==> src/rtl/ccd_pkg.sv <==
// Shared constants, FSM state type and configuration clamp helpers for the
// TCD1209D line scheduler and driver.
package ccd_pkg;

    localparam int LINE_WIDTH = 2088;
    localparam int F_CNT_MIN  = 2102;
    localparam int F_CNT_MAX  = 6250000;
    localparam int F1_MIN     = 2;
    localparam int F1_MAX     = 16;
    localparam int F1_RST     = 16;
    localparam int F_CNT_RST  = 6250;

    typedef enum logic [1:0] {
        ST_IDLE  = 2'd0,
        ST_ARM   = 2'd1,
        ST_FRAME = 2'd2
    } state_e;

    typedef struct packed {
        logic [7:0]  f1;
        logic [22:0] f_cnt;
        logic [15:0] lines;
    } cfg_t;

    // Divider must be even: drop the LSB before saturating.
    function automatic logic [7:0] clamp_f1(input logic [7:0] v);
        logic [7:0] e;
        e = {v[7:1], 1'b0};
        if (e < 8'(F1_MIN)) return 8'(F1_MIN);
        if (e > 8'(F1_MAX)) return 8'(F1_MAX);
        return e;
    endfunction

    function automatic logic [22:0] clamp_f_cnt(input logic [22:0] v);
        if (v < 23'(F_CNT_MIN)) return 23'(F_CNT_MIN);
        if (v > 23'(F_CNT_MAX)) return 23'(F_CNT_MAX);
        return v;
    endfunction

    function automatic logic [15:0] clamp_lines(input logic [15:0] v);
        return (v == 16'd0) ? 16'd1 : v;
    endfunction

endpackage

==> src/rtl/ccd_line_scheduler_if.sv <==
// Host configuration, driver handshake and capture framing signals of the
// line scheduler, bundled with host/driver (master) and scheduler (slave) views.
interface ccd_line_scheduler_if;
    logic        cfg_valid;
    logic        cfg_ready;
    logic [7:0]  cfg_f1_freq;
    logic [22:0] cfg_f_cnt;
    logic [15:0] cfg_lines;
    logic        run;
    logic        os_tvalid;
    logic [7:0]  f1_freq;
    logic [22:0] f_cnt;
    logic        cfg_applied;
    logic        cfg_clamped;
    logic        line_start;
    logic        line_end;
    logic        frame_start;
    logic        frame_end;
    logic [15:0] line_idx;
    logic [15:0] frame_cnt;
    logic        busy;
    logic        tvalid_gated;

    modport master (
        output cfg_valid, cfg_f1_freq, cfg_f_cnt, cfg_lines, run, os_tvalid,
        input  cfg_ready, f1_freq, f_cnt, cfg_applied, cfg_clamped,
               line_start, line_end, frame_start, frame_end,
               line_idx, frame_cnt, busy, tvalid_gated
    );

    modport slave (
        input  cfg_valid, cfg_f1_freq, cfg_f_cnt, cfg_lines, run, os_tvalid,
        output cfg_ready, f1_freq, f_cnt, cfg_applied, cfg_clamped,
               line_start, line_end, frame_start, frame_end,
               line_idx, frame_cnt, busy, tvalid_gated
    );
endinterface

==> src/rtl/ccd_edge_sync.sv <==
// Two-flop synchroniser with registered rise/fall pulses; one cycle of extra
// latency on the edges keeps downstream logic fed from flops only.
module ccd_edge_sync (
    input  logic clk,
    input  logic srst,
    input  logic din,
    output logic sync,
    output logic rise,
    output logic fall
);

    logic s1_q, s1_d;
    logic s2_q, s2_d;
    logic rise_q, rise_d;
    logic fall_q, fall_d;

    always_comb begin
        s1_d   = din;
        s2_d   = s1_q;
        rise_d = s1_q & ~s2_q;
        fall_d = ~s1_q & s2_q;
    end

    always_ff @(posedge clk) begin
        if (srst) begin
            s1_q   <= 1'b0;
            s2_q   <= 1'b0;
            rise_q <= 1'b0;
            fall_q <= 1'b0;
        end else begin
            s1_q   <= s1_d;
            s2_q   <= s2_d;
            rise_q <= rise_d;
            fall_q <= fall_d;
        end
    end

    assign sync = s2_q;
    assign rise = rise_q;
    assign fall = fall_q;

endmodule

==> src/rtl/ccd_line_scheduler.sv <==
// Frame/line scheduler for the TCD1209D driver: clamps host configuration,
// commits it at safe line boundaries and frames driver lines for capture.
module ccd_line_scheduler
    import ccd_pkg::*;
(
    input  logic                  sys_clk,
    input  logic                  sys_rst,
    ccd_line_scheduler_if.slave   bus
);

    logic os_sync, os_rise, os_fall;

    ccd_edge_sync u_os_sync (
        .clk  (sys_clk),
        .srst (sys_rst),
        .din  (bus.os_tvalid),
        .sync (os_sync),
        .rise (os_rise),
        .fall (os_fall)
    );

    state_e      state_q, state_d;
    cfg_t        pend_q, pend_d;
    logic        pending_q, pending_d;
    logic [7:0]  f1_q, f1_d;
    logic [22:0] f_cnt_q, f_cnt_d;
    logic [15:0] lines_act_q, lines_act_d;
    logic        applied_q, applied_d;
    logic        clamped_q, clamped_d;
    logic        line_start_q, line_start_d;
    logic        line_end_q, line_end_d;
    logic        frame_start_q, frame_start_d;
    logic        frame_end_q, frame_end_d;
    logic [15:0] line_idx_q, line_idx_d;
    logic [15:0] frame_cnt_q, frame_cnt_d;
    logic        busy_q, busy_d;
    logic        in_frame_q, in_frame_d;

    logic        accept;
    logic        last_line;
    logic        frame_done;
    logic        commit;
    cfg_t        req_clamped;

    always_comb begin
        state_d       = state_q;
        pend_d        = pend_q;
        pending_d     = pending_q;
        f1_d          = f1_q;
        f_cnt_d       = f_cnt_q;
        lines_act_d   = lines_act_q;
        applied_d     = 1'b0;
        clamped_d     = clamped_q;
        line_start_d  = 1'b0;
        line_end_d    = 1'b0;
        frame_start_d = 1'b0;
        frame_end_d   = 1'b0;
        line_idx_d    = line_idx_q;
        frame_cnt_d   = frame_cnt_q;
        in_frame_d    = in_frame_q;
        frame_done    = 1'b0;

        accept            = bus.cfg_valid & ~pending_q;
        last_line         = (line_idx_q == lines_act_q - 16'd1);
        req_clamped.f1    = clamp_f1(bus.cfg_f1_freq);
        req_clamped.f_cnt = clamp_f_cnt(bus.cfg_f_cnt);
        req_clamped.lines = clamp_lines(bus.cfg_lines);

        case (state_q)
            ST_IDLE: begin
                if (bus.run) state_d = ST_ARM;
            end
            ST_ARM: begin
                // Only a fresh rise starts a frame, so a line already in
                // progress when arming is skipped.
                if (!bus.run) begin
                    state_d = ST_IDLE;
                end else if (os_rise) begin
                    state_d       = ST_FRAME;
                    frame_start_d = 1'b1;
                    line_start_d  = 1'b1;
                    line_idx_d    = 16'd0;
                    in_frame_d    = 1'b1;
                end
            end
            ST_FRAME: begin
                if (os_rise) begin
                    line_start_d = 1'b1;
                    line_idx_d   = line_idx_q + 16'd1;
                    in_frame_d   = 1'b1;
                end
                if (os_fall) begin
                    line_end_d = 1'b1;
                    in_frame_d = 1'b0;
                    if (last_line) begin
                        frame_done  = 1'b1;
                        frame_end_d = 1'b1;
                        frame_cnt_d = frame_cnt_q + 16'd1;
                        state_d     = bus.run ? ST_ARM : ST_IDLE;
                    end
                end
            end
            default: state_d = ST_IDLE;
        endcase

        // Driver settings only change between lines and never inside a frame.
        commit = os_fall & pending_q & ((state_q != ST_FRAME) | frame_done);
        if (commit) begin
            f1_d        = pend_q.f1;
            f_cnt_d     = pend_q.f_cnt;
            lines_act_d = pend_q.lines;
            applied_d   = 1'b1;
            pending_d   = 1'b0;
        end else if (accept) begin
            pend_d    = req_clamped;
            pending_d = 1'b1;
            clamped_d = (req_clamped.f1    != bus.cfg_f1_freq) |
                        (req_clamped.f_cnt != bus.cfg_f_cnt)   |
                        (req_clamped.lines != bus.cfg_lines);
        end

        busy_d = (state_d == ST_FRAME);
    end

    always_ff @(posedge sys_clk) begin
        if (sys_rst) begin
            state_q       <= ST_IDLE;
            pend_q        <= '0;
            pending_q     <= 1'b0;
            f1_q          <= 8'(F1_RST);
            f_cnt_q       <= 23'(F_CNT_RST);
            lines_act_q   <= 16'd1;
            applied_q     <= 1'b0;
            clamped_q     <= 1'b0;
            line_start_q  <= 1'b0;
            line_end_q    <= 1'b0;
            frame_start_q <= 1'b0;
            frame_end_q   <= 1'b0;
            line_idx_q    <= 16'd0;
            frame_cnt_q   <= 16'd0;
            busy_q        <= 1'b0;
            in_frame_q    <= 1'b0;
        end else begin
            state_q       <= state_d;
            pend_q        <= pend_d;
            pending_q     <= pending_d;
            f1_q          <= f1_d;
            f_cnt_q       <= f_cnt_d;
            lines_act_q   <= lines_act_d;
            applied_q     <= applied_d;
            clamped_q     <= clamped_d;
            line_start_q  <= line_start_d;
            line_end_q    <= line_end_d;
            frame_start_q <= frame_start_d;
            frame_end_q   <= frame_end_d;
            line_idx_q    <= line_idx_d;
            frame_cnt_q   <= frame_cnt_d;
            busy_q        <= busy_d;
            in_frame_q    <= in_frame_d;
        end
    end

    assign bus.cfg_ready    = ~pending_q;
    assign bus.f1_freq      = f1_q;
    assign bus.f_cnt        = f_cnt_q;
    assign bus.cfg_applied  = applied_q;
    assign bus.cfg_clamped  = clamped_q;
    assign bus.line_start   = line_start_q;
    assign bus.line_end     = line_end_q;
    assign bus.frame_start  = frame_start_q;
    assign bus.frame_end    = frame_end_q;
    assign bus.line_idx     = line_idx_q;
    assign bus.frame_cnt    = frame_cnt_q;
    assign bus.busy         = busy_q;
    assign bus.tvalid_gated = os_sync & in_frame_q;

endmodule

==> src/flat_wrapper.sv <==
// flat-port wrapper written by rule: the top's interface ports become plain ports
module ccd_line_scheduler_flat import ccd_pkg::*;
  (sys_clk, sys_rst, bus_cfg_valid, bus_cfg_f1_freq, bus_cfg_f_cnt, bus_cfg_lines, bus_run, bus_os_tvalid, bus_cfg_ready, bus_f1_freq, bus_f_cnt, bus_cfg_applied, bus_cfg_clamped, bus_line_start, bus_line_end, bus_frame_start, bus_frame_end, bus_line_idx, bus_frame_cnt, bus_busy, bus_tvalid_gated);
  ccd_line_scheduler_if bus_i ();
  input  logic sys_clk;
  input  logic sys_rst;
  input wire logic [$bits(bus_i.cfg_valid)-1:0] bus_cfg_valid;
  input wire logic [$bits(bus_i.cfg_f1_freq)-1:0] bus_cfg_f1_freq;
  input wire logic [$bits(bus_i.cfg_f_cnt)-1:0] bus_cfg_f_cnt;
  input wire logic [$bits(bus_i.cfg_lines)-1:0] bus_cfg_lines;
  input wire logic [$bits(bus_i.run)-1:0] bus_run;
  input wire logic [$bits(bus_i.os_tvalid)-1:0] bus_os_tvalid;
  output wire logic [$bits(bus_i.cfg_ready)-1:0] bus_cfg_ready;
  output wire logic [$bits(bus_i.f1_freq)-1:0] bus_f1_freq;
  output wire logic [$bits(bus_i.f_cnt)-1:0] bus_f_cnt;
  output wire logic [$bits(bus_i.cfg_applied)-1:0] bus_cfg_applied;
  output wire logic [$bits(bus_i.cfg_clamped)-1:0] bus_cfg_clamped;
  output wire logic [$bits(bus_i.line_start)-1:0] bus_line_start;
  output wire logic [$bits(bus_i.line_end)-1:0] bus_line_end;
  output wire logic [$bits(bus_i.frame_start)-1:0] bus_frame_start;
  output wire logic [$bits(bus_i.frame_end)-1:0] bus_frame_end;
  output wire logic [$bits(bus_i.line_idx)-1:0] bus_line_idx;
  output wire logic [$bits(bus_i.frame_cnt)-1:0] bus_frame_cnt;
  output wire logic [$bits(bus_i.busy)-1:0] bus_busy;
  output wire logic [$bits(bus_i.tvalid_gated)-1:0] bus_tvalid_gated;
  assign bus_i.cfg_valid = bus_cfg_valid;
  assign bus_i.cfg_f1_freq = bus_cfg_f1_freq;
  assign bus_i.cfg_f_cnt = bus_cfg_f_cnt;
  assign bus_i.cfg_lines = bus_cfg_lines;
  assign bus_i.run = bus_run;
  assign bus_i.os_tvalid = bus_os_tvalid;
  assign bus_cfg_ready = bus_i.cfg_ready;
  assign bus_f1_freq = bus_i.f1_freq;
  assign bus_f_cnt = bus_i.f_cnt;
  assign bus_cfg_applied = bus_i.cfg_applied;
  assign bus_cfg_clamped = bus_i.cfg_clamped;
  assign bus_line_start = bus_i.line_start;
  assign bus_line_end = bus_i.line_end;
  assign bus_frame_start = bus_i.frame_start;
  assign bus_frame_end = bus_i.frame_end;
  assign bus_line_idx = bus_i.line_idx;
  assign bus_frame_cnt = bus_i.frame_cnt;
  assign bus_busy = bus_i.busy;
  assign bus_tvalid_gated = bus_i.tvalid_gated;
  ccd_line_scheduler u_core (.sys_clk(sys_clk), .sys_rst(sys_rst), .bus(bus_i));
endmodule
==> config.mk <==
export PLATFORM = ihp-sg13g2
export DESIGN_NAME = ccd_line_scheduler_flat
export DESIGN_NICKNAME = d
export VERILOG_FILES = /design/src/rtl/ccd_pkg.sv /design/src/rtl/ccd_line_scheduler_if.sv /design/src/rtl/ccd_edge_sync.sv /design/src/rtl/ccd_line_scheduler.sv /design/src/flat_wrapper.sv
export SDC_FILE = /design/constraint.sdc
export NUM_CORES = 1
export LEC_CHECK = 0
export ABC_AREA = 1
export BUFFER_PORTS_ARGS = -buffer_cell sg13g2_buf_2
export CORE_MARGIN = 20
export CORE_UTILIZATION = 35
export DETAILED_ROUTE_END_ITERATION = 7
export HOLD_SLACK_MARGIN = 0.1
export SLEW_MARGIN = 20
export SYNTH_ARGS = -nofsm -noshare
export SYNTH_HDL_FRONTEND = slang
export SYNTH_SLANG_ARGS = --single-unit
==> constraint.sdc <==
create_clock -name sys_clk -period 2.4 [get_ports sys_clk]
set_input_delay 0 -clock sys_clk [delete_from_list [all_inputs] [get_ports sys_clk]]
set_output_delay 0 -clock sys_clk [all_outputs]
set_load 0.01 [all_outputs]
==> ihp-sg13g2_excerpts/config.mk <==
# Some lines of ihp-sg13g2/config.mk
# The design's config.mk overrides what is set with ?=.
export DONT_USE_CELLS += \
sg13g2_lgcp_1 \
sg13g2_sighold \
sg13g2_slgcp_1 \
sg13g2_dfrbp_2
export IO_PLACER_V ?= Metal2
export IO_PLACER_H ?= Metal3
export MIN_ROUTING_LAYER    ?= Metal2
export MAX_ROUTING_LAYER    ?= Metal5
==> ihp-sg13g2_excerpts/tech.lef <==
# Some lines of ihp-sg13g2/lef/sg13g2_tech.lef
LAYER Metal1
  TYPE ROUTING ;
  DIRECTION HORIZONTAL ;
  PITCH 0.42 ;
  WIDTH 0.16 ;
END Metal1
LAYER Metal2
  TYPE ROUTING ;
  DIRECTION VERTICAL ;
  PITCH 0.48 ;
  WIDTH 0.20 ;
END Metal2
LAYER Metal3
  TYPE ROUTING ;
  DIRECTION HORIZONTAL ;
  PITCH 0.42 ;
  WIDTH 0.20 ;
END Metal3
LAYER Metal4
  TYPE ROUTING ;
  DIRECTION VERTICAL ;
  PITCH 0.48 ;
  WIDTH 0.20 ;
END Metal4
LAYER Metal5
  TYPE ROUTING ;
  DIRECTION HORIZONTAL ;
  PITCH 0.42 ;
  WIDTH 0.20 ;
END Metal5
# Some lines of ihp-sg13g2/lef/sg13g2_stdcell.lef
SITE CoreSite
  CLASS CORE ;
  SIZE 0.48 BY 3.78 ;
END CoreSite
==> ihp-sg13g2_excerpts/setRC.tcl <==
# Some lines of ihp-sg13g2/setRC.tcl
# Resistance in kohm and capacitance in pF, per um of wire. Final timing uses extracted values instead.
set_layer_rc -layer Metal2 -resistance 2.53519E-03 -capacitance 1.69121E-04
set_layer_rc -layer Metal3 -resistance 1.54329E-03 -capacitance 1.82832E-04
set_layer_rc -layer Metal4 -resistance 6.31424E-04 -capacitance 1.66454E-04
set_layer_rc -layer Metal5 -resistance 6.84051E-04 -capacitance 8.57431E-05
set_wire_rc -signal -resistance 2.07259E-03 -capacitance 1.73072E-04
set_wire_rc -clock -resistance 2.48603E-03 -capacitance 1.44812E-04
==> ihp-sg13g2_excerpts/cells.lib <==
/* An excerpt, not the whole library; the values are those that the flow read. Cells: for some kinds
   of gate, the type with the most instances after synthesis (run 1). It also covers part of the
   worst setup path after layout (run 1). Delay tables are given for some arcs of that path.
   Everything else is left out. */
/* ihp-sg13g2/lib/sg13g2_stdcell_typ_1p20V_25C.lib */
library (sg13g2_stdcell_typ_1p20V_25C) {
  delay_model : table_lookup;
  capacitive_load_unit (1,pf);
  leakage_power_unit : "1pW";
  time_unit : "1ns";
  voltage_unit : "1V";
  nom_temperature : 25;
  nom_voltage : 1.2;
  operating_conditions (sg13g2_stdcell_typ_1p20V_25C) {
    process : 1;
    temperature : 25;
    voltage : 1.2;
  }
  lu_table_template (TIMING_DELAY_7x7ds1) {
    variable_1 : input_net_transition;
    variable_2 : total_output_net_capacitance;
  }
  cell (sg13g2_a21oi_1) {
    area : 9.072;
    cell_leakage_power : 114.477;
    pin (Y) {
      direction : "output";
      function : "!((A1*A2)+B1)";
    }
    pin (A1) {
      direction : "input";
      capacitance : 0.00301392;
    }
    pin (A2) {
      direction : "input";
      capacitance : 0.00304949;
    }
    pin (B1) {
      direction : "input";
      capacitance : 0.00287829;
    }
  }
  cell (sg13g2_dfrbpq_1) {
    area : 48.9888;
    cell_leakage_power : 510.516;
    pin (Q) {
      direction : "output";
      function : "IQ";
      timing () {
        related_pin : "CLK";
        timing_sense : non_unate;
        timing_type : rising_edge;
        cell_fall (TIMING_DELAY_7x7ds1) {
          index_1 ("0.0186, 0.0966, 0.174, 0.3294, 0.6408, 1.263, 2.5074");
          index_2 ("0.001, 0.0234, 0.039, 0.0648, 0.108, 0.18, 0.3");
          values ( \
            "0.154285, 0.209118, 0.243731, 0.300859, 0.396453, 0.555453, 0.820278", \
            "0.191894, 0.246853, 0.281603, 0.338701, 0.434144, 0.593605, 0.857955", \
            "0.217177, 0.272107, 0.306819, 0.363899, 0.459339, 0.618299, 0.883161", \
            "0.253708, 0.308658, 0.343414, 0.400468, 0.495945, 0.654813, 0.919667", \
            "0.304544, 0.359502, 0.394272, 0.451322, 0.546755, 0.705678, 0.97054", \
            "0.373717, 0.428682, 0.463415, 0.520528, 0.615938, 0.774976, 1.03977", \
            "0.460282, 0.51517, 0.549932, 0.607023, 0.702482, 0.861511, 1.12629" \
          );
        }
      }
    }
    pin (CLK) {
      direction : "input";
      capacitance : 0.00276968;
    }
    pin (D) {
      direction : "input";
      capacitance : 0.00141962;
    }
    pin (RESET_B) {
      direction : "input";
      capacitance : 0.00508666;
    }
    ff (IQ,IQN) {
      clear : "RESET_B'";
      clocked_on : "CLK";
      next_state : "D";
    }
  }
  cell (sg13g2_inv_1) {
    area : 5.4432;
    cell_leakage_power : 63.0032;
    pin (Y) {
      direction : "output";
      function : "!(A)";
    }
    pin (A) {
      direction : "input";
      capacitance : 0.00286745;
    }
  }
  cell (sg13g2_nand2_1) {
    area : 7.2576;
    cell_leakage_power : 81.2456;
    pin (Y) {
      direction : "output";
      function : "!(A*B)";
    }
    pin (A) {
      direction : "input";
      capacitance : 0.00288593;
    }
    pin (B) {
      direction : "input";
      capacitance : 0.00297812;
    }
  }
  cell (sg13g2_xnor2_1) {
    area : 14.5152;
    pin (Y) {
      direction : "output";
      function : "!(A^B)";
      timing () {
        related_pin : "B";
        timing_sense : non_unate;
        timing_type : combinational;
        cell_fall (TIMING_DELAY_7x7ds1) {
          index_1 ("0.0186, 0.0966, 0.174, 0.3294, 0.6408, 1.263, 2.5074");
          index_2 ("0.001, 0.0234, 0.039, 0.0648, 0.108, 0.18, 0.3");
          values ( \
            "0.0417193, 0.137047, 0.201079, 0.306714, 0.483506, 0.778165, 1.26886", \
            "0.0675306, 0.173567, 0.238452, 0.344595, 0.521668, 0.816716, 1.30723", \
            "0.0833229, 0.204682, 0.272579, 0.380088, 0.557519, 0.852631, 1.3439", \
            "0.103702, 0.256029, 0.332223, 0.44697, 0.62826, 0.924057, 1.41522", \
            "0.127592, 0.335639, 0.429565, 0.561897, 0.759877, 1.06631, 1.56026", \
            "0.154377, 0.452272, 0.576103, 0.743953, 0.978479, 1.3217, 1.84264", \
            "0.190643, 0.607598, 0.784516, 1.01205, 1.31491, 1.73413, 2.3301" \
          );
        }
      }
    }
    pin (A) {
      direction : "input";
      capacitance : 0.00562179;
    }
    pin (B) {
      direction : "input";
      capacitance : 0.00508831;
    }
  }
}
## Word-level counts from Yosys, hierarchy flattened

Index checks and enable logic that the tools add are counted.
W data, S select, Z words.

| operators by class | value |
|---|---|
| $add $sub $neg | 3 |
| $mul | 0 |
| div/mod/pow operators | 0 |
| magnitude comparators | 4 |
| eq/ne operators | 11 |
| shifts and indexed selects | 0 |
| muxes and demuxes | 38 |
| bitwise logic cells | 15 |
| reductions and logical operators | 10 |

Operator list:

| kind | count |
|---|---|
| $mux W23 | 4 |
| $mux W16 | 4 |
| $add A16 B1 Y16 const B | 2 |
| $mux W8 | 4 |
| $pmux W16 S2 | 1 |
| $gt A23 B23 Y1 const B | 1 |
| $lt A23 B12 Y1 const B | 1 |
| $ne A23 B23 Y1 | 1 |
| $mux W1 | 17 |
| $eq A16 B16 Y1 | 1 |
| $logic_not A16 Y1 | 1 |
| $ne A16 B16 Y1 | 1 |
| $sub A16 B1 Y16 const B | 1 |
| $mux W2 | 5 |
| $gt A8 B5 Y1 const B | 1 |
| $lt A8 B2 Y1 const B | 1 |
| $ne A2 B2 Y1 const B | 4 |
| $ne A8 B8 Y1 | 1 |
| $and A1 B1 Y1 | 6 |
| $not A1 Y1 | 6 |
| $pmux W2 S3 | 1 |
| $reduce_or A2 Y1 | 3 |
| $eq A2 B2 Y1 const B | 2 |
| $pmux W1 S2 | 2 |
| other kinds (7) | 10 |

| storage, ports and cells | value |
|---|---|
| register bits | 141 |
| latch bits | 0 |
| RAM bits | 0 |
| bits in read-only memories | 0 |
| output and inout bits | 72 |
| memories kept | 0 |

## Logic depth before layout (Yosys ltp)

Gate-level depths: netlist (run 1).

| depth | value |
|---|---|
| word-level depth | 9 |
| gate-level depth with buffers | 23 |

## Hierarchy

From an unflattened synthesis (run 1), not the netlist that was laid out.

| second synthesis, totals | value |
|---|---|
| cell total of the unflattened synthesis | 782 |
| area, all modules | 12,154.6 um^2 |

Modules (own cells, without submodules):

| module | instances | cells each | area an instance (um^2) | seq. area each (um^2) |
|---|---|---|---|---|
| ccd_line_scheduler | 1 | 771 | 11,884.2 | 6,270.6 |
| ccd_edge_sync | 1 | 11 | 270.3 | 196.0 |

## Least setup slack after synthesis (run 1)

No wires, ideal clock.

| timing | value |
|---|---|
| path kind | register to register |
| from | reg u_core.lines_act_q[0] |
| to | reg u_core.lines_act_q[0] |
| library setup time | 127 ps |
| data arrival time | 1,681 ps |
| required time | 2,273 ps |
| slack | 592 ps |
| cell stages (with the launch flop) | 17 |
| buffers on the path | 3 |
| cell sequence | dfrbpq_1 > nor2_2 > nand4_1 > nor3_2 > nand4_1 > nor3_2 > nand3_1 > nand2_1 > xnor2_1 > nand3_1 > nand2_2 > buf_8 > nand2_2 > buf_8 > buf_8 > nand2_2 > nand3_1 |

| between the ends | value |
|---|---|
| longest elaborated chain between the ends | 7 |

RTL lines:

| what | line | source |
|---|---|---|
| start, declared | ccd_line_scheduler.sv:27 | `logic [15:0] lines_act_q, lines_act_d;` |
| start signal, assigned | ccd_line_scheduler.sv:149 | `lines_act_q <= lines_act_d;` |
| $sub A16 B1 Y16 | ccd_line_scheduler.sv:64 | `last_line = (line_idx_q == lines_act_q - 16'd1);` |
| $eq A16 B16 Y1 | ccd_line_scheduler.sv:64 |  |
| $mux W1 | ccd_line_scheduler.sv:95 | `if (last_line) begin` |
| $mux W1 | ccd_line_scheduler.sv:92 | `if (os_fall) begin` |
| $mux W1 | ccd_line_scheduler.sv:69 | `case (state_q)` |
| $or A1 B1 Y1 | ccd_line_scheduler.sv:107 | `commit = os_fall & pending_q & ((state_q != ST_FRAME) \| frame_done);` |
| $and A1 B1 Y1 | ccd_line_scheduler.sv:107 |  |

No other way between the ends.
A chain may end at the register's enable or synchronous reset.

## Worst setup path after layout (run 1)

| timing | value |
|---|---|
| from | reg u_core.lines_act_q[0] |
| to | reg u_core.frame_cnt_q[1], in the netlist u_core.bus.frame_cnt[1] |

| between the ends | value |
|---|---|
| longest elaborated chain between the ends | 3 |

RTL lines:

| what | line | source |
|---|---|---|
| $sub A16 B1 Y16 | ccd_line_scheduler.sv:64 |  |
| $eq A16 B16 Y1 | ccd_line_scheduler.sv:64 |  |
| $reduce_and A3 Y1 (no source line) | -- |  |
| end signal, assigned | ccd_line_scheduler.sv:157 | `frame_cnt_q <= frame_cnt_d;` |
| end, declared | ccd_line_scheduler.sv:35 | `logic [15:0] frame_cnt_q, frame_cnt_d;` |

No other way between the ends.

## Cells and area after synthesis (run 1), for the excerpt's cell types

Instances and area:

| library cell | count | total area (um^2) |
|---|---|---|
| nand2_1 | 138 | 1,001.5 |
| dfrbpq_1 | 132 | 6,466.5 |
| a21oi_1 | 65 | 589.7 |
| inv_1 | 61 | 332.0 |
| xnor2_1 | 20 | 290.3 |
| types not in the excerpt (26) | 357 | 3,494.3 |
| all cells | 773 | 12,174.4 |

## Slew, load and delay along the final worst setup path (run 1)

Extracted parasitics: loads include the wires, and delays are computed at the effective capacitance, not at the whole load.

| start of the path | value |
|---|---|
| path kind | register to register |
| clock arrival at the launching flip-flop | 0.3674 ns |

Arc by arc:

| library cell | arc | edge in and out | wire delay to the input (ns) | input slew (ns) | fanout | output load (pF) | arc delay (ns) |
|---|---|---|---|---|---|---|---|
| dfrbpq_1 | CLK->Q | rise->fall | 0.0000 | 0.0227 | 5 | 0.0268 | 0.2186 |
| nor2_2 | A->Y | fall->rise | 0.0001 | 0.0879 | 3 | 0.0124 | 0.0975 |
| nand4_1 | A->Y | rise->fall | 0.0001 | 0.0740 | 3 | 0.0151 | 0.1918 |
| nor3_2 | C->Y | fall->rise | 0.0001 | 0.1964 | 2 | 0.0076 | 0.1208 |
| nand4_1 | B->Y | rise->fall | 0.0000 | 0.1094 | 1 | 0.0057 | 0.1391 |
| buf_2 | A->X | fall->fall | 0.0001 | 0.1046 | 3 | 0.0182 | 0.1232 |
| nor3_2 | C->Y | fall->rise | 0.0004 | 0.0417 | 3 | 0.0124 | 0.1051 |
| nand3_1 | C->Y | rise->fall | 0.0002 | 0.1129 | 1 | 0.0054 | 0.1143 |
| buf_4 | A->X | fall->fall | 0.0000 | 0.0720 | 4 | 0.0209 | 0.1019 |
| nor2_1 | B->Y | fall->rise | 0.0004 | 0.0314 | 1 | 0.0064 | 0.0718 |
| xnor2_1 | B->Y | rise->fall | 0.0000 | 0.0742 | 1 | 0.0054 | 0.0804 |
| nor3_1 | B->Y | fall->rise | 0.0000 | 0.0535 | 2 | 0.0081 | 0.1462 |
| nand2_1 | A->Y | rise->fall | 0.0001 | 0.1420 | 1 | 0.0120 | 0.1224 |
| nor2b_2 | A->Y | fall->rise | 0.0002 | 0.0976 | 5 | 0.0304 | 0.1477 |
| buf_1 | A->X | rise->rise | 0.0008 | 0.1469 | 5 | 0.0259 | 0.1702 |
| nand2_1 | A->Y | rise->fall | 0.0002 | 0.1123 | 1 | 0.0046 | 0.0742 |
| a21oi_1 | A1->Y | fall->rise | 0.0000 | 0.0532 | 1 | 0.0021 | 0.0649 |

| at the end point | value |
|---|---|
| data arrival time | 2.4603 ns |
| required time | 2.6439 ns |
| slack | 0.1837 ns |

==> flow_summary.toml, run 1 <==
[logic_synthesis]
ys_types = 31
ys.flop_type = "dfrbpq_1"
syn_avg_cell_area_sq_um = 15.75
synthSimpleGateAreaFrac_pct = 27.36
syn_area_sq_mm = 0.01217
synth.mux.area_fraction_pct = 0
synthCells = 773
yosysSeqAreaShare_pct = 53.12
synth-seq-cells = 132
synth_xor_area_share_pct = 3.696
yosysWarnings = 1
synth_comb_area_leader = "simple AND/OR/NAND/NOR gates"
synth_compound_area_share_pct = 8.657

[grt]
grt_pass1_vias = 6266
grt_start_max_net_pins = 17
grt_overflow = 0
grt_pass1_wl_um = 41840
track_usage_pct = 7.080
antenna_found_initial = 0

[floorplan]
core-area_sq_mm = 0.03379
dieArea_sq_mm = 0.05130
start_util_pct = 36.03
placementRows = 48
die_x_um = 226.5
fp.dieH_um = 226.5
taps = 0
ioPinCount = 124

[job]
max-cap-violations = 0

[worst_setup_path]
cp.arrival_ns = 2.46
worstPathCellList = "nor2_2, nand4_1, nor3_2, nand4_1, buf_2, nor3_2, nand3_1, buf_4, nor2_1, xnor2_1, nor3_1, nand2_1, nor2b_2, buf_1, nand2_1, a21oi_1"
slowest_delay_ns = 0.22
cp.required_ns = 2.64
worst_setup_path_start_kind = "register"
crit_slowest_cell = "dfrbpq_1"
cp-end-kind = "register"
path_max_fanout = 5
critPathKind = "reg -> reg"

[placement]
io_buffers = 119
place_congestion = 0.5544
dp_hpwl_um = 20310

[drt]
antenna_left = 0
viasPerCell = 5.323
dr.first_iter.drc_count = 243
firstDrtPassIters = 4
wire_per_inst_um = 23.34
vias = 6185
routed_wl_um = 27120
drc = 0

[finish]
nNetsFinal = 1212
layout_common_cells = "nand2_1 (138), dfrbpq_1 (132), tiehi (132)"
fin_util_pct = 49.59
area_growth_pct = 37.63
register_area_sq_mm = 0.006467
diodes = 0
num-fill-cells = 1988
multiInputGateArea_sq_mm = 0.004835
final_common_cell = "nand2_1"
layout-drive-gt1-share_pct = 17.30

[clocking]
cts_num_sinks = 132
cts_buffers = 49
ctsLongestPathBuffers = 3
htreeDepth = 5
cts-root-buf = "buf_8"
worstSkewPairLatency_ns = 0.37
cts_tree = "built"
path_clk_slew_ns = 0.02

[pwr]
powerDensity_mw_per_mm2 = 364.3
leakagePower_nw = 1162
vdd_drop_max_mv = 7.219

[sta]
drv_slew = 0
relSlewSlack_pct = 84.60
skew_ns = 0.009803
drv_fanout = 1
worstMarginPinSlew_ns = 0.3861
finalSetupViolCount = 0
final_hold_viol_count = 0
fin_crit_sh_pct = 92.35
fin_crit_ns = 2.216
hold_slack_ns = 0.1426
fmax_ghz = 0.4512

[outcome]
status = "complete, but fails checks"
violations = "max-fanout violations"

[min_path]
hold_path_class = "in -> reg"
-- metrics by stage --
stage / area [sq um] / setup WS (ns) / TNS [ns] / power (mW) / cells
2_1_floorplan: 13150 / 0.5918 / 0 / 3.191 / 907
3_3_place_gp: 14210 / 0.2290 / 0 / 3.275 / 1043
3_5_place_dp: 14210 / 0.1579 / 0 / 3.278 / 1043
4_1_cts: 16680 / 0.1363 / 0 / 6.132 / 1154
5_1_grt: 16760 / -0.02889 / -0.1690 / 6.279 / 1162
6_report: 16760 / 0.1837 / 0 / 6.104 / 1162
-- sequential cells by signal, summed over array words and instances (netlist names) --
signal and flops:
u_core.bus.line_idx 16, u_core.bus.frame_start 1, u_core.bus.line_start 1, u_core.bus.f1_freq 4, u_core.state_q 2, u_core.bus.frame_end 1, u_core.in_frame_q 1, u_core.bus.cfg_clamped 1
u_core.bus.f_cnt 23, u_core.u_os_sync.fall 1, u_core.bus.cfg_applied 1, u_core.u_os_sync.rise 1, u_core.u_os_sync.s1_q 1, u_core.u_os_sync.sync 1, u_core.lines_act_q 16, u_core.pend_q 43
u_core.pending_q 1, u_core.bus.frame_cnt 16, u_core.bus.line_end 1
-- report_power, final --
| part | switching [mW] | internal [mW] |
|---|---|---|
| Sequential | 0.0247 | 3.03 |
| Clock | 0.804 | 1.98 |
| Combinational | 0.148 | 0.116 |
-- worst max-delay path, delay by kind of cell (launching register included) --
kind | cells | cell delay [ns]
flip-flops | 1 | 0.22
XOR/XNOR | 1 | 0.08
buffers and inverters | 3 | 0.39
AND/OR/NAND/NOR | 11 | 1.33
AO/OA/AOI/OAI | 1 | 0.06
-- cell families (layout without fill, tap and decap cells) --
kind of cell           count (synthesis)  in the layout
AND/OR/NAND/NOR                      384            384
flip-flops                           132            132
AO/OA/AOI/OAI                        114            114
buffers and inverters                110            365
XOR/XNOR                              31             31
other                                  2            136
-- cell usage after synthesis (10+ instances only) --
cell type	instances	area, sq um
nor2_1	53	384.7
buf_1	32	232.2
nand2_1	138	1002
dfrbpq_1	132	6467
nor2b_1	10	90.72
xor2_1	11	159.7
a21oi_1	65	589.7
nand3_1	72	653.2
xnor2_1	20	290.3
inv_1	61	332.0
nor3_1	27	244.9
o21ai_1	40	362.9
nand4_1	43	468.1
-- timing repair --
action / in CTS / in global routing
gates resized for setup: 0 / 4
hold endpoints to repair: 70 / 0
setup buffers: 0 / 8
endpoints found under the setup margin: 0 / 44
hold buffers: 58 / 0
-- worst paths after layout --
| path | startpoint | end | slack, ns | cells after the start |
|---|---|---|---|---|
| worst max-delay path | u_core.lines_act_q[0]$_SDFFE_PP1P_ | u_core.bus.frame_cnt[1]$_SDFFE_PP0P_ | 0.18 | 16 |
| worst min-delay path | sys_rst | u_core.bus.frame_cnt[0]$_SDFFE_PP0P_ | 0.14 | 3 |
| worst max register to register | u_core.lines_act_q[0]$_SDFFE_PP1P_ | u_core.bus.frame_cnt[1]$_SDFFE_PP0P_ | 0.18 | 16 |
| worst min register to register | u_core.u_os_sync.sync$_SDFF_PP0_ | u_core.u_os_sync.rise$_SDFF_PP0_ | 0.26 | 1 |
-- layout make-up --
| type | instances | share of cell area (%) |
|---|---|---|
| flip-flops and latches | 132 | 38.59 |
| multi-input cells | 529 | 28.86 |
| repair buffers | 250 | 15.51 |
| clock buffers | 49 | 8.977 |
| tie cells | 136 | 5.891 |
| inverters | 62 | 2.047 |
| clock inverters | 4 | 0.1299 |
-- metal layers --
| metal | wire length (um) | up-vias | global-route usage [%] | part of all wire (%) |
|---|---|---|---|---|
| Metal5 | 0 | - | 0 | 0 |
| Metal4 | 698 | 0 | 0.1371 | 2.6 |
| Metal3 | 11430 | 103 | 10.63 | 42 |
| Metal2 | 14990 | 2735 | 18.44 | 55 |
| Metal1 | - | 3347 | - | - |
Power figures use the tool's default switching activity.
==> run 2, diff against run 1 <==
ABC_CLOCK_PERIOD_IN_PS = 2400   (was default)
CORE_MARGIN = default   (was 20)
==> run 2 against run 1 <==
  * Combinational power about the same
  * Core utilization increased by 0.12 points
  * Global-route usage increased by 0.15 points
  * The flow still finishes with violations (max-fanout violations)
  * Sequential share of layout area decreased by 0.092 points
  * Worst hold slack got worse by 0.0057 ns
  * Cell area increased by 0.24%
  * Clock skew decreased by 0.0038 ns
==> flow_summary.toml, run 2 (same netlist as run 1, synthesis figures left out) <==
[outcome]
status = "complete, but fails checks"
violations = "max-fanout violations"

[floorplan]
core-area_sq_mm = 0.03379
placementRows = 48
start_util_pct = 36.03
dieArea_sq_mm = 0.04906
ioPinCount = 124
die_x_um = 221.5
taps = 0
fp.dieH_um = 221.5

[sta]
fin_crit_ns = 2.165
rsz0062_at_grt = "yes"
skew_ns = 0.006006
drv_slew = 0
fmax_ghz = 0.4620
drv_fanout = 1
finalSetupViolCount = 0
fin_crit_sh_pct = 90.19
relSlewSlack_pct = 87.76
worst_slack_ns = 0.2354
final_hold_viol_count = 0
worstMarginPinSlew_ns = 0.3070

[worst_setup_path]
path_max_fanout = 8
worst_setup_path_start_kind = "register"
cp.required_ns = 2.64
cp.arrival_ns = 2.41
worstPathCellList = "nor2_2, nand4_1, nor3_2, nand4_1, nor3_2, nand3_1, buf_1, nor2_1, a21oi_1, nor2_1, nand3_1, nand2_2, buf_2, buf_2, nand4_1, nand2_1"
critPathKind = "reg -> reg"
slowest_delay_ns = 0.24
crit_slowest_cell = "nand4_1"
crit_top_cell = "nand4_1"
cp-end-kind = "register"

[finish]
final_common_cell = "nand2_1"
top_register = "u_core.pend_q"
nNetsFinal = 1215
area_growth_pct = 37.96
largest_register_ffs = 43
instances_no_fill = 1165
design_area_sq_mm = 0.01680
layout-drive-gt1-share_pct = 17.08
layout_common_cells = "nand2_1 (138), dfrbpq_1 (132), tiehi (132)"
diodes = 0

[pwr]
vdd_drop_max_mv = 8.734
leakagePower_nw = 1165
powerDensity_mw_per_mm2 = 363.2

[drt]
wl_metal3_um = 11180
wl_metal4_um = 575
firstDrtPassIters = 4
drc = 0
wire_per_inst_um = 22.35
viasPerCell = 5.210
vias = 6070
antenna_left = 0
routed_wl_um = 26030
dr.first_iter.drc_count = 225
wl_metal2_um = 14280

[clocking]
htreeDepth = 5
path_clk_slew_ns = 0.02
cts-root-buf = "buf_8"
cts_buffers = 49
ctsLongestPathBuffers = 3
worstSkewPairLatency_ns = 0.37
cts_num_sinks = 132
cts_tree = "built"

[placement]
placedCellCount = 1044
dpl-instance-area_sq_mm = 0.01421
pre_cts_ws_ns = 0.1321
dp_hpwl_um = 19500
io_buffers = 119
place_congestion = 0.5790

[grt]
antenna_found_initial = 0
grt_start_max_net_pins = 17
grt_overflow = 0
track_usage_pct = 7.226
grt_pass1_wl_um = 41560
grt_pass1_vias = 6444

[job]
max-cap-violations = 0

[min_path]
hold_path_class = "in -> reg"
## run 2: cell count changes in the layout (fill, tap and decap cells not counted)
cell | before | now
dlygate4sd3_1 | 58 | 61
buf_1 | 64 | 66
buf_2 | 125 | 124
buf_4 | 2 | 1
## run 2: final timing paths
| kind | start | end | slack (ns) | depth (start not counted) |
|---|---|---|---|---|
| hold reg to reg | u_core.u_os_sync.sync$_SDFF_PP0_ | u_core.u_os_sync.rise$_SDFF_PP0_ | 0.27 | 1 |
| setup reg to reg | u_core.lines_act_q[0]$_SDFFE_PP1P_ | u_core.lines_act_q[9]$_SDFFE_PP0P_ | 0.24 | 16 |
| hold / removal | bus_cfg_f1_freq[5] | u_core.bus.cfg_clamped$_SDFFE_PP0P_ | 0.14 | 8 |
| setup / recovery | u_core.lines_act_q[0]$_SDFFE_PP1P_ | u_core.lines_act_q[9]$_SDFFE_PP0P_ | 0.24 | 16 |
## run 2: timing repair
action,in CTS,in global routing
hold buffers,61,0
resized for setup,0,2
hold endpoints to repair,77,0
endpoints found under the setup margin,0,57
setup buffers,0,7
## run 2: routing by layer
layer	vias up	GRT usage [%]	share of wire [%]
Metal1	3356	-	-
Metal2	2637	17.89	55
Metal3	77	11.39	43
Metal4	0	0.2770	2.2
Metal5	-	0	0
## run 2: worst max-delay path: cells and delay by family (launching register included)
family,cells,cell delay [ns]
buffers and inverters,3,0.37
flip-flops,1,0.21
AND/OR/NAND/NOR,12,1.39
AO/OA/AOI/OAI,1,0.04
## run 2: power by group
part	total [mW]	switching (mW)	internal (mW)
Sequential	3.06	0.0246	3.03
Combinational	0.267	0.148	0.120
Clock	2.78	0.798	1.98
## run 2: layout make-up
type	count	area, sq um
clock buffers	49	1504
clock inverters	4	21.77
fillers	1968	17000
inverters	62	342.9
multi-input cells	529	4835
flip-flops and latches	132	6467
tie cells	136	987.0
repair buffers	253	2638
## run 2: per-stage QoR
| step | hold slack, ns | util, % | TNS (ns) | total power, mW |
|---|---|---|---|---|
| floorplan | 0.08556 | - | 0 | 3.191 |
| global placement | 0.1561 | 42.06 | 0 | 3.275 |
| detailed placement | 0.1584 | 42.06 | 0 | 3.277 |
| CTS | 0.1146 | 49.52 | 0 | 6.136 |
| global route | 0.1586 | 49.70 | -0.01400 | 6.289 |
| finish | 0.1369 | 49.70 | 0 | 6.101 |
==> run 3, diff against run 2 <==
REMOVE_ABC_BUFFERS = 1   (was default)
==> run 3 against run 2 <==
  * The run still ends with max-fanout violations unresolved
  * Largest power group unchanged
  * Fmax fell by 3.0%
  * Core utilization rose by 0.097 points
  * Critical endpoint is now u_core.bus.f_cnt[20]$_SDFFE_PP0P_
  * Via count is 1.3% higher
  * Cell area grew 0.19%
  * First-iteration DRC count up 5.3%
  * Register-to-register slack lost 0.07 ns
  * Routed wire length is 0.73% higher
  * Combinational power about the same
  * Count of clock-buffer cells in the layout unchanged
  * Clock skew grew 0.0052 ns
==> flow_summary.toml, run 3 (same netlist as run 1, synthesis figures left out) <==
[grt]
grt_pass1_vias = 6192
track_usage_pct = 7.111
grt_start_max_net_pins = 17
grt_overflow = 0
grt_pass1_wl_um = 40520
antenna_found_initial = 0

[pwr]
pwr-share-clk_pct = 45.7
swShare_pct = 16.15
p_comb_share_pct = 4.3
powerDensity_mw_per_mm2 = 363.6
power_switching_mw = 0.9883
vdd_drop_max_mv = 5.065
leakagePower_nw = 1161
p_int_mw = 5.130
p_total_mw = 6.119
seqPwrFrac_pct = 49.9

[clocking]
htreeDepth = 5
cts_num_sinks = 132
cts_tree = "built"
cts-root-buf = "buf_8"
worstSkewPairLatency_ns = 0.37
ctsLongestPathBuffers = 3
path_clk_slew_ns = 0.03
cts_buffers = 49

[worst_setup_path]
cp-end-kind = "register"
cp-endpoint = "u_core.bus.f_cnt[20]$_SDFFE_PP0P_"
rrSetupSlack_ns = 0.17
crit_family = "simple AND/OR/NAND/NOR gates"
critPathKind = "reg -> reg"
r2r_cells = 18
startpoint = "u_core.lines_act_q[0]$_SDFFE_PP1P_"
crit_top_cell = "nand3_1"
cp.arrival_ns = 2.48
path_max_fanout = 7
cp.required_ns = 2.65
crit_slowest_cell = "dfrbpq_1"
r2r_start = "u_core.lines_act_q[0]$_SDFFE_PP1P_"
path_buf_inv = 4
worstPathCellList = "nor2_2, nand3_1, nor3_2, nand3_1, buf_4, nor3_2, nand3_1, nand2_1, nand2_1, xnor2_1, nor2b_1, nand3_1, nand2_2, buf_1, buf_1, buf_4, nand4_1, nand2_1"
critical_path_depth = 18
slowest_delay_ns = 0.22
r2r_end = "u_core.bus.f_cnt[20]$_SDFFE_PP0P_"
worst_setup_path_start_kind = "register"

[sta]
finalSetupViolCount = 0
rsz0062_at_grt = "yes"
fin_crit_sh_pct = 92.98
fin_crit_ns = 2.232
relSlewSlack_pct = 84.52
fmax_ghz = 0.4481
drv_fanout = 1
hold_slack_ns = 0.1842
finalSetupTns_ns = 0
skew_ns = 0.01123
final_hold_viol_count = 0
worstMarginPinSlew_ns = 0.3882
drv_slew = 0

[finish]
final_common_cell = "nand2_1"
top_register = "u_core.pend_q"
layout_common_cells = "nand2_1 (138), tiehi (132), dfrbpq_1 (131)"
area_growth_pct = 38.23
largest_register_ffs = 43
layout-drive-gt1-share_pct = 17.54
nNetsFinal = 1219
diodes = 0

[drt]
drc = 0
firstDrtPassIters = 5
wire_per_inst_um = 22.43
dr.first_iter.drc_count = 237
vias = 6151
antenna_left = 0
viasPerCell = 5.262
routed_wl_um = 26220

[floorplan]
dieArea_sq_mm = 0.04906
die_x_um = 221.5
core-area_sq_mm = 0.03379
taps = 0
placementRows = 48
ioPinCount = 124
start_util_pct = 36.03
fp.dieH_um = 221.5

[placement]
dp_hpwl_um = 19630
io_buffers = 119
place_congestion = 0.5302

[job]
max-cap-violations = 0

[outcome]
violations = "max-fanout violations"
status = "complete, but fails checks"

[min_path]
hold_path_class = "in -> reg"
[run 3: changes by cell type in the layout (fill, tap and decap cells not counted), sizes merged]
cell / previous run / this run
buf: 241 / 246
dlygate4sd3: 61 / 60
[run 3: area by class of cell]
type / instances / area (sq um)
Fill cell: 1973 / 16960
Timing Repair Buffer: 257 / 2669
Multi-Input combinational cell: 529 / 4835
Clock buffer: 49 / 1504
Clock inverter: 4 / 21.77
Tie cell: 136 / 987.0
Sequential cell: 132 / 6468
Inverter: 62 / 342.9
[run 3: timing repair]
item,in CTS,in global routing
setup buffers,0,12
gates resized for setup,0,9
hold buffers,61,0
hold endpoints to repair,64,0
setup endpoints to repair,0,57
[run 3: how the worst min path moves through the flow]
stage                                start                                   end  slack [ns]  cells after the start
after detailed placement     bus_os_tvalid      u_core.u_os_sync.s1_q$_SDFF_PP0_        0.16                      2
after global routing      bus_cfg_lines[8]         u_core.pend_q[8]$_SDFFE_PP0P_        0.13                      4
after CTS                          bus_run          u_core.state_q[0]$_SDFF_PP0_        0.16                      4
final                     bus_cfg_lines[8]         u_core.pend_q[8]$_SDFFE_PP0P_        0.18                      4
after global placement       bus_os_tvalid      u_core.u_os_sync.s1_q$_SDFF_PP0_        0.16                      2
after floorplan                    sys_rst  u_core.bus.frame_cnt[0]$_SDFFE_PP0P_        0.05                      1
[run 3: worst min-delay path: stages]
cell           delay (ns)
dlygate4sd3_1        0.36
buf_2                0.08
inv_1                0.03
a21oi_1              0.05
[run 3: routing by layer]
| layer | vias up | wire length [um] | GRT usage (%) |
|---|---|---|---|
| Metal1 | 3355 | - | - |
| Metal4 | 0 | 633 | 0 |
| Metal3 | 111 | 10800 | 10.73 |
| Metal2 | 2685 | 14790 | 18.49 |
| Metal5 | - | 0 | 0 |
[run 3: through the flow]
| step | instances | utilization, % | area, sq um | setup slack (ns) |
|---|---|---|---|---|
| 6_report | 1169 | 49.80 | 16830 | 0.1684 |
| 5_1_grt | 1169 | 49.80 | 16830 | -0.03923 |
| 4_1_cts | 1158 | 49.51 | 16730 | 0.06337 |
| 3_5_place_dp | 1044 | 42.05 | 14210 | 0.1281 |
| 3_3_place_gp | 1044 | 42.05 | 14210 | 0.2477 |
| 2_1_floorplan | 859 | - | 12630 | -0.3137 |
[run 3: power by group through the flow]
stage               registers [mW]  logic, mW  clock network, mW
floorplan                     3.07      0.109                  0
detailed placement            3.08      0.198                  0
global route                  3.06      0.296               2.95
CTS                           3.06      0.259               2.84
finish                        3.06      0.265               2.80
global placement              3.08      0.195                  0
